`src/rtl/r_pipe_skid.sv`:
```
// r_pipe_skid: one pipeline stage with an optional second (skid) entry.
// SKID_EN=1 gives two entries, so up_ready depends only on registered
// occupancy and never on dn_ready. SKID_EN=0 gives a single register whose
// up_ready looks through to dn_ready. flush empties the stage. rdy_in=0
// freezes every register.
module r_pipe_skid #(
  parameter int                 DATA_W     = 102,
  parameter bit                 SKID_EN    = 1'b1,
  parameter logic [DATA_W-1:0]  BUBBLE_VAL = '0
) (
  input  logic              clk_in,
  input  logic              rst_in,
  input  logic              rdy_in,
  input  logic              flush_in,
  input  logic              up_valid,
  input  logic [DATA_W-1:0] up_data,
  output logic              up_ready,
  output logic              dn_valid,
  output logic [DATA_W-1:0] dn_data,
  input  logic              dn_ready,
  output logic [1:0]        occ_out,
  output logic              flushed_out
);

  logic [DATA_W-1:0] head_q, head_d;
  logic [DATA_W-1:0] skid_q, skid_d;
  logic [1:0]        occ_q, occ_d;
  logic              flushed_q, flushed_d;
  logic              room;
  logic              push, pop;

  // Space test: the skid variant decides from occupancy alone; the plain
  // register may also accept while its head is leaving this cycle.
  generate
    if (SKID_EN) begin : g_skid
      assign room = (occ_q != 2'd2);
    end else begin : g_plain
      assign room = (occ_q == 2'd0) | dn_ready;
    end
  endgenerate

  assign up_ready = ~rst_in & rdy_in & ~flush_in & room;
  assign push     = up_valid & up_ready;
  // Flush takes priority, so it suppresses the pop.
  assign pop      = (occ_q != 2'd0) & dn_ready & rdy_in & ~flush_in;

  assign dn_valid    = (occ_q != 2'd0);
  assign dn_data     = head_q;
  assign occ_out     = occ_q;
  assign flushed_out = flushed_q;

  // Next-state: flush empties the stage, rdy_in=0 holds everything,
  // otherwise apply push/pop to the head/skid pair.
  always_comb begin
    head_d    = head_q;
    skid_d    = skid_q;
    occ_d     = occ_q;
    flushed_d = flushed_q;
    if (flush_in) begin
      head_d    = BUBBLE_VAL;
      skid_d    = BUBBLE_VAL;
      occ_d     = 2'd0;
      flushed_d = 1'b1;
    end else if (rdy_in) begin
      flushed_d = 1'b0;
      case (occ_q)
        2'd0: begin
          if (push) begin
            head_d = up_data;
            occ_d  = 2'd1;
          end
        end
        2'd1: begin
          if (push && pop) begin
            head_d = up_data;
          end else if (push) begin
            skid_d = up_data;
            occ_d  = 2'd2;
          end else if (pop) begin
            head_d = BUBBLE_VAL;
            occ_d  = 2'd0;
          end
        end
        2'd2: begin
          if (pop) begin
            head_d = skid_q;
            skid_d = BUBBLE_VAL;
            occ_d  = 2'd1;
          end
        end
        default: begin
          head_d = BUBBLE_VAL;
          skid_d = BUBBLE_VAL;
          occ_d  = 2'd0;
        end
      endcase
    end
  end

  // State registers; reset wins over flush and rdy_in.
  always_ff @(posedge clk_in) begin
    if (rst_in) begin
      head_q    <= BUBBLE_VAL;
      skid_q    <= BUBBLE_VAL;
      occ_q     <= 2'd0;
      flushed_q <= 1'b0;
    end else begin
      head_q    <= head_d;
      skid_q    <= skid_d;
      occ_q     <= occ_d;
      flushed_q <= flushed_d;
    end
  end

endmodule

```
`config.mk`:
```
export PLATFORM = asap7
export DESIGN_NAME = r_pipe_skid
export DESIGN_NICKNAME = d
export VERILOG_FILES = /design/src/rtl/r_pipe_skid.sv
export SDC_FILE = /design/constraint.sdc
export NUM_CORES = 1
export LEC_CHECK = 0
export ABC_CLOCK_PERIOD_IN_PS = 380
export BUFFER_PORTS_ARGS = -buffer_cell BUFx2_ASAP7_75t_R
export CAP_MARGIN = 25
export CORE_ASPECT_RATIO = 0.75
export CORE_MARGIN = 1
export CORE_UTILIZATION = 44
export CORNER = TC
export DETAILED_ROUTE_END_ITERATION = 8
export PLACE_DENSITY = 0.67
export SYNTH_ARGS = -nofsm -noshare
export SYNTH_HDL_FRONTEND = slang
export SYNTH_SLANG_ARGS = --single-unit
```
`constraint.sdc`:
```
# times in ps, capacitances in fF
create_clock -name clk_in -period 380 [get_ports clk_in]
set_clock_uncertainty 20 [all_clocks]
set_input_delay 38 -clock clk_in [delete_from_list [all_inputs] [get_ports clk_in]]
set_output_delay 38 -clock clk_in [all_outputs]
set_load 10 [all_outputs]
```
==> impl_metrics.tcl, run 1 <==
set metrics [dict create \
    nets 1742 \
    tightest_slew_ps 181 \
    hold_violations 0 \
    cts_htree_levels 1 \
    route.antenna.remaining_nets 0 \
    final_cell_area_um2 184 \
    slew_headroom_pct 43.3 \
    routed.top_layer "M5" \
    wl_m3_mm 1.73 \
    utilization_pct 54.1 \
    die_area_um2 424 \
    ys_top_cells_by_area "DFFHQNx1, AO221x1, INVx1, OAI21x1, OR4x1" \
    port_buffers 214 \
    layout_common_cells "BUFx2, INVx1, DFFHQNx1" \
    seq_area_frac_synth_pct 39.8 \
    cts_resized 0 \
    finalWirelength_mm 3.67 \
    placed_area_um2 163 \
    power.density_nw_per_um2 7180 \
    vias_per_cell 7.24 \
    areaGrowthSynthToFinish_pct 21.4 \
    async_flop_share_pct 0 \
    critPathMaxFanout 67 \
    first_iter_violations 366 \
    status "completed" \
    avgRoutedWirePerCell_um 2.09 \
    setup_tns_ps 0 \
    clock-sinks 207 \
    overflow 0 \
    ys_ff_latch 207 \
    diodes 0 \
    max_freq_ghz 2.81 \
    rsz0062_at_grt "false" \
    wl_m4_um 315 \
    crit_arrival_ps 409 \
    die_w_um 23.4 \
    grt_max_degree 106 \
    core_area_um2 341 \
    clock_path_buffers 3 \
    p_total_mw 1.32 \
    synth_area_per_cell_um2 0.118 \
    vdd_drop_max_uv 3590 \
    cts_tree "done" \
    worstPathRequired_ps 434 \
    setup_viol 0 \
    clock_latency_ps 82 \
    grt_pass1_wl_mm 5.87 \
    path_class "reg2reg" \
    ctsRootBufferMaster "BUFx8" \
    min_path_type "in2reg" \
    syn_nets 1394 \
    gp_congestion 0.564 \
    post-route-min-period_ps 356 \
    firstDrtPassIters 4 \
    layout_commonest_cell "BUFx2" \
    die_y_um 18.1 \
    synth_warnings 1 \
    ys_types 25 \
    crit_path_start_kind "flip-flop" \
    synth_top_area_share_pct 39.8 \
    end_kind "flip-flop" \
    netlist_area_um2 152 \
    initial_utilization_pct 44.5 \
    ys.flop_type "DFFHQNx1" \
    cts.clk_slew.worst_paths_ps 22 \
    drcViolationCount 0 \
    holdWs_ps 0.596 \
    drive_above_1_share_pct 30.9 \
    p_leak_nw 170 \
    cts_made_buffers 13 \
    wirelength_m2_mm 1.47 \
    core.rowCount 59 \
    cap_violations 0 \
    min_period_over_period_pct 93.6 \
    hpwl_mm 2.06 \
    grt_usage_pct 10.3 \
    yosysTopAreaCell "DFFHQNx1" \
    vias 12721 \
    synth_cells 1286 \
    slew_viol_final 0 \
    io_pins 215 \
    grt_pass1_vias 12000 \
]
==> cell usage after synthesis, types with 2 or more instances <==
master    count
INVx1       311
DFFHQNx1    207
NAND2x1     104
OR4x1       104
AO221x1     102
OAI21x1     102
OR3x1       102
AND3x1       94
BUFx2        85
BUFx3        27
BUFx6f       11
AND3x2       10
NOR2x1        4
OA211x2       4
AND2x2        3
AO21x1        3
OA21x2        3
BUFx4f        2
INVx2         2
==> critical path, cell delays in order (launching register included) <==
cell and delay (ps):
DFFHQNx1 86, INVx3 20, OA211x2 42, AO211x2 32
BUFx6f 34, AO221x1 54, AND3x1 17
==> state kept, by name, indices dropped and copies added, names as in the netlist <==
signal	cells
dn_data	102
skid_q	102
occ_out	2
flushed_out	1
==> through the flow <==
stage	worst slack [ps]	instances
after detailed placement	44.6	1514
after floorplan	65.0	1286
final	24.2	1758
after global routing	14.0	1758
after global placement	46.8	1514
after CTS	45.3	1753
==> kinds of logic (layout without fill, tap and decap cells) <==
family	count (synthesis)	after routing	synth area share, %
compound gates	216	216	18.6
flops	207	207	39.8
xor+xnor	1	1	0.106
simple gates	423	423	25.5
buf+inv	439	793	15.9
==> final timing paths <==
kind,slack (ps),from,depth (start not counted),to
min,0.6,up_data[86],6,skid_q[86]
max,24,occ_out[1],6,dn_data[92]
min reg2reg,45,dn_data[100],2,dn_data[100]
max reg2reg,24,occ_out[1],6,dn_data[92]
==> report_power, final <==
group	switching (mW)	leakage (nW)	internal (mW)	total, mW
logic	0.104	118	0.0734	0.178
registers	0.00486	45.4	0.654	0.659
clock network	0.232	7.31	0.255	0.487
total	0.341	170	0.982	1.32
==> layer usage <==
layer,global-route usage (%),vias to the layer above
M1,-,4962
M2,24.5,6838
M3,21.0,756
M4,2.10,165
M5,2.31,0
M6,0,0
M7,0,-
==> area by class of cell <==
cell class | count | area [um2]
clock buffers | 19 | 4.61
clock inverters | 2 | 0.394
fillers | 1780 | 156
inverters | 314 | 13.8
multi-input cells | 640 | 67.2
flip-flops and latches | 207 | 60.4
well taps | 118 | 3.44
repair buffers | 458 | 34.5
==> what timing repair did <==
item / CTS / global route
endpoints found under the hold margin: 206 / 5
hold buffers: 218 / 5
setup buffers: 0 / 0
Note: power is estimated with default switching activity, not from simulation.
==> run 2: changes to the inputs <==
- ABC_CLOCK_PERIOD_IN_PS: 380 -> 297
- PLACE_DENSITY: 0.67 -> 0.69
- clock period: 380 -> 297 ps (I/O delays scaled with it)
==> run 2 against run 1 <==
Effect of this change:
- critical endpoint is now skid_q[61]
- routed wire length rose by 7.1%
- critical path depth fell by 1
- critical path type unchanged
- combinational power rose by 49%
- final cell count rose by 6.7%
- the flow now finishes with violations (negative setup slack)
- register-to-register slack got worse by 42 ps
- clock power rose by 30%
- sequential power rose by 28%
- global-route usage rose by 0.34 points
- design area rose by 7.1%
- die area did not move
==> impl_metrics.tcl, run 2 (synthesis results as in run 1) <==
set metrics [dict create \
    route.antenna.remaining_nets 0 \
    grt_pass1_vias 12452 \
    first_iter_violations 374 \
    initial_utilization_pct 44.5 \
    vias 13482 \
    status "finished with violations" \
    areaGrowthSynthToFinish_pct 30.0 \
    p_leak_nw 194 \
    placed_area_um2 166 \
    firstDrtPassIters 4 \
    vias_per_cell 7.19 \
    crit_start "occ_out[0]" \
    overflow 0 \
    grt_max_degree 106 \
    end_kind "flip-flop" \
    hold_violations 0 \
    grt_usage_pct 10.6 \
    worstReg2RegEnd "skid_q[61]" \
    crit_arrival_ps 358 \
    cts.clk_slew.worst_paths_ps 19 \
    final_cell_area_um2 197 \
    tightest_slew_ps 255 \
    setup.worst_path.end "skid_q[61]" \
    post-route-min-period_ps 315 \
    slew_headroom_pct 20.4 \
    nets 1860 \
    cts_made_buffers 13 \
    setup_ws_ps -17.9 \
    die_area_um2 424 \
    core_area_um2 341 \
    crit_path_start_kind "flip-flop" \
    vdd_drop_max_uv 4700 \
    die_y_um 18.1 \
    holdWs_ps 1.06 \
    reg2reg_depth 5 \
    core.rowCount 59 \
    clock_latency_ps 78 \
    layout_common_cells "BUFx2, INVx1, DFFHQNx1" \
    clock-sinks 207 \
    rsz0062_at_grt "true" \
    layout_commonest_cell "BUFx2" \
    min_period_over_period_pct 106 \
    grt_pass1_wl_mm 6.03 \
    gp_congestion 0.551 \
    avgRoutedWirePerCell_um 2.10 \
    hpwl_mm 2.17 \
    slew_viol_final 0 \
    ctsRootBufferMaster "BUFx8" \
    max_freq_ghz 3.18 \
    cts_tree "done" \
    cap_violations 0 \
    worstPathRequired_ps 340 \
    drive_above_1_share_pct 35.7 \
    failed_checks "negative setup slack" \
    numPlacedInstances 1530 \
    power.density_nw_per_um2 8830 \
    port_buffers 214 \
    clock_path_buffers 3 \
    min_path_type "in2reg" \
    die_w_um 23.4 \
    critPathMaxFanout 55 \
    diodes 0 \
    finalWirelength_mm 3.93 \
    io_pins 215 \
    drcViolationCount 0 \
    fin_cells 1875 \
    reg2reg_setup_slack_ps -18 \
    cts_htree_levels 1 \
    path_class "reg2reg" \
    fill_cells 1741 \
    setup_viol 129 \
    r2r_start "occ_out[0]" \
]
## run 2: cell count changes in the layout (fill, tap and decap cells not counted), moves of 2 or more
cell     change
INVx5        +2
BUFx12f      +9
NAND2x2      +2
BUFx6f       +6
BUFx16f      +3
NOR2x2       +2
NOR2x1       -2
NAND2x1      -2
BUFx10       +3
BUFx2       +92
BUFx24       +3
## run 2: per-layer routing
metal / GRT usage, % / routed length (um) / up-vias
M5: 2.07 / 138 / 0
M4: 2.27 / 435 / 163
M3: 22.2 / 1880 / 983
M7: 0 / 0 / -
M6: 0 / 0 / 0
M1: - / - / 5197
M2: 24.9 / 1480 / 7139
## run 2: critical path: stages, from the launching register on
cell	delay, ps
DFFHQNx2	78
BUFx6f	28
OR4x1	44
BUFx10	34
OR4x1	56
OAI21x1	10
## run 2: area by class of cell
| type | instances | area [um2] | share of cell area [%] |
|---|---|---|---|
| multi-input cells | 640 | 67.4 | 34.2 |
| flip-flops and latches | 207 | 60.4 | 30.6 |
| repair buffers | 576 | 47.3 | 24.0 |
| inverters | 314 | 13.9 | 7.02 |
| clock buffers | 18 | 4.72 | 2.40 |
| well taps | 118 | 3.44 | 1.74 |
| clock inverters | 2 | 0.175 | 0.0887 |
## run 2: stage by stage
stage	utilization (%)	power (mW)	setup TNS (ps)	setup slack [ps]
5_1_grt	57.9	1.78	-1382	-19.3
4_1_cts	56.8	1.74	0	0.132
3_5_place_dp	48.7	1.06	-468	-11.0
6_report	57.9	1.74	-695	-17.9
3_3_place_gp	48.7	1.06	-148	-5.93
2_1_floorplan	-	1.01	0	0.473
## run 2: what timing repair did
| action | in CTS | in global routing |
|---|---|---|
| setup buffers | 0 | 2 |
| resized for setup | 5 | 35 |
| hold endpoints to repair | 207 | 6 |
| endpoints found under the setup margin | 104 | 177 |
| hold buffers | 310 | 6 |
| pin swaps | 0 | 2 |
| cloned | 0 | 7 |
## run 2: where the power goes
part	leakage [nW]	total, mW	switching, mW	internal, mW
Combinational	141	0.265	0.144	0.121
Clock	7.50	0.634	0.295	0.338
Sequential	45.4	0.843	0.00626	0.837
Total	194	1.74	0.445	1.30
## run 2: how the worst min path moves through the flow
stage / start / endpoint / depth (start not counted)
after floorplan: rdy_in / flushed_out / 2
after global placement: up_data[14] / skid_q[14] / 4
after detailed placement: up_data[14] / skid_q[14] / 4
after CTS: up_data[4] / dn_data[4] / 5
after global routing: up_data[14] / dn_data[14] / 5
final: up_data[4] / dn_data[4] / 5
==> run 3: changes to the inputs <==
- CORE_MARGIN: 1 -> unset
- CORE_UTILIZATION: 44 -> 40
- PLACE_DENSITY: 0.69 -> unset
==> run 3 against run 2 <==
Effect of this change:
- the flow still finishes with violations (negative setup slack)
- worst setup slack got worse by 19 ps
- final cell count rose by 1.9%
- power rose by 2.3%
- sequential share of layout area fell by 0.77 points
- combinational power rose by 3%
- clock power rose by 4.9%
- first-iteration DRC count fell by 2.7%
- design area rose by 2.6%
- register-to-register slack got worse by 19 ps
- non-clock buffer count rose by 29
- global-route usage fell by 0.63 points
- critical path type unchanged
- critical endpoint is now skid_q[4]
==> impl_metrics.tcl, run 3 (synthesis results as in run 1) <==
set metrics [dict create \
    min_period_over_period_pct 113 \
    crit_arrival_ps 378 \
    end_kind "flip-flop" \
    ctsRootBufferMaster "BUFx8" \
    numPlacedInstances 1547 \
    hpwl_mm 2.29 \
    grt_max_degree 103 \
    firstDrtPassIters 4 \
    place_ws_ps -9.35 \
    gp_congestion 0.527 \
    fill_cells 1979 \
    final_cell_area_um2 202 \
    vdd_drop_max_uv 4230 \
    core.rowCount 62 \
    wirelength_m2_mm 1.57 \
    crit_path_start_kind "flip-flop" \
    die_y_um 18.9 \
    utilization_pct 53.9 \
    core_area_um2 375 \
    critPathMaxFanout 102 \
    grt_usage_pct 9.96 \
    avgRoutedWirePerCell_um 2.10 \
    worstPathRequired_ps 340 \
    power.density_nw_per_um2 8800 \
    max_freq_ghz 2.99 \
    vias_per_cell 6.99 \
    sequentialPowerShare_pct 47.3 \
    wl_m4_um 409 \
    rsz0062_at_grt "true" \
    holdWs_ps 2.12 \
    setup_ws_ps -37.3 \
    clock_path_buffers 3 \
    cts_htree_levels 1 \
    p_leak_nw 206 \
    setup_viol 173 \
    p_switching_uw 448 \
    slew_headroom_pct 28.4 \
    cap_violations 0 \
    drive_above_1_share_pct 37.0 \
    wl_m3_mm 1.89 \
    status "finished with violations" \
    nets 1889 \
    clock_latency_ps 80 \
    cts_made_buffers 13 \
    fin_cells 1910 \
    overflow 0 \
    initial_utilization_pct 40.4 \
    cts_tree "done" \
    areaGrowthSynthToFinish_pct 33.4 \
    die_w_um 24.5 \
    grt_pass1_vias 12359 \
    finalWirelength_mm 4.01 \
    p_sw_share_pct 25.2 \
    holdPathStages 5 \
    io_pins 215 \
    vias 13358 \
    clkPwrFrac_pct 37.3 \
    clock-sinks 207 \
    internal_power_mw 1.33 \
    layout_common_cells "BUFx2, INVx1, DFFHQNx1" \
    grt_pass1_wl_mm 6.12 \
    min_path_type "in2reg" \
    layout_commonest_cell "BUFx2" \
    post-route-min-period_ps 334 \
    drcViolationCount 0 \
    reg2reg_depth 5 \
    port_buffers 214 \
    tightest_slew_ps 229 \
    route.antenna.remaining_nets 0 \
    failed_checks "negative setup slack" \
    diodes 0 \
    placed_area_um2 167 \
    p_comb_share_pct 15.4 \
    hold_violations 0 \
    cts.clk_slew.worst_paths_ps 21 \
    die_area_um2 462 \
    first_iter_violations 364 \
    path_class "reg2reg" \
    slew_viol_final 0 \
]
run 3: worst max-delay path: stages, from the launching register on:
cell      delay [ps]
DFFHQNx1          60
BUFx3             30
OA21x2            26
BUFx24            32
OR4x1             71
OAI21x1           10
run 3: metal layers:
metal,share of wire [%],vias to the layer above,global-route usage (%)
M1,-,5255,-
M2,39,7091,23.8
M3,47,859,20.0
M4,10,153,2.45
M5,3.7,0,2.30
M6,0,0,0
M7,0,-,0
run 3: repair_timing:
action | CTS | global route
setup endpoints to repair | 70 | 174
setup buffers | 2 | 14
gates resized for setup | 17 | 54
hold endpoints to repair | 207 | 6
pin swaps | 0 | 57
cloned | 0 | 11
hold buffers | 310 | 6
run 3: power groups by stage:
stage	Sequential (mW)	Clock (mW)	Combinational, mW
floorplan	0.871	0	0.136
global placement	0.873	0	0.188
detailed placement	0.872	0	0.188
CTS	0.845	0.671	0.260
global route	0.842	0.694	0.285
finish	0.843	0.665	0.274
run 3: metrics by stage:
stage | setup TNS [ps] | total power [mW]
after floorplan | 0 | 1.01
after global placement | -145 | 1.06
after detailed placement | -320 | 1.06
after CTS | -164 | 1.78
after global routing | -4185 | 1.82
final | -2414 | 1.78
run 3: path summary, 6_finish.rpt:
kind          startpoint  slack, ps           to
max reg2reg   occ_out[1]        -37    skid_q[4]
min           up_data[9]          2   dn_data[9]
max           occ_out[1]        -37    skid_q[4]
min reg2reg  dn_data[38]         46  dn_data[38]
run 3: layout make-up:
type / instances / area, um2 / area share (%)
Multi-Input combinational cell: 640 / 67.5 / 33.4
Clock buffer: 19 / 5.16 / 2.55
Sequential cell: 207 / 60.4 / 29.8
Tap cell: 124 / 3.62 / 1.79
Clock inverter: 1 / 0.0729 / 0.0360
Timing Repair Buffer: 605 / 51.7 / 25.6
Inverter: 314 / 13.9 / 6.85
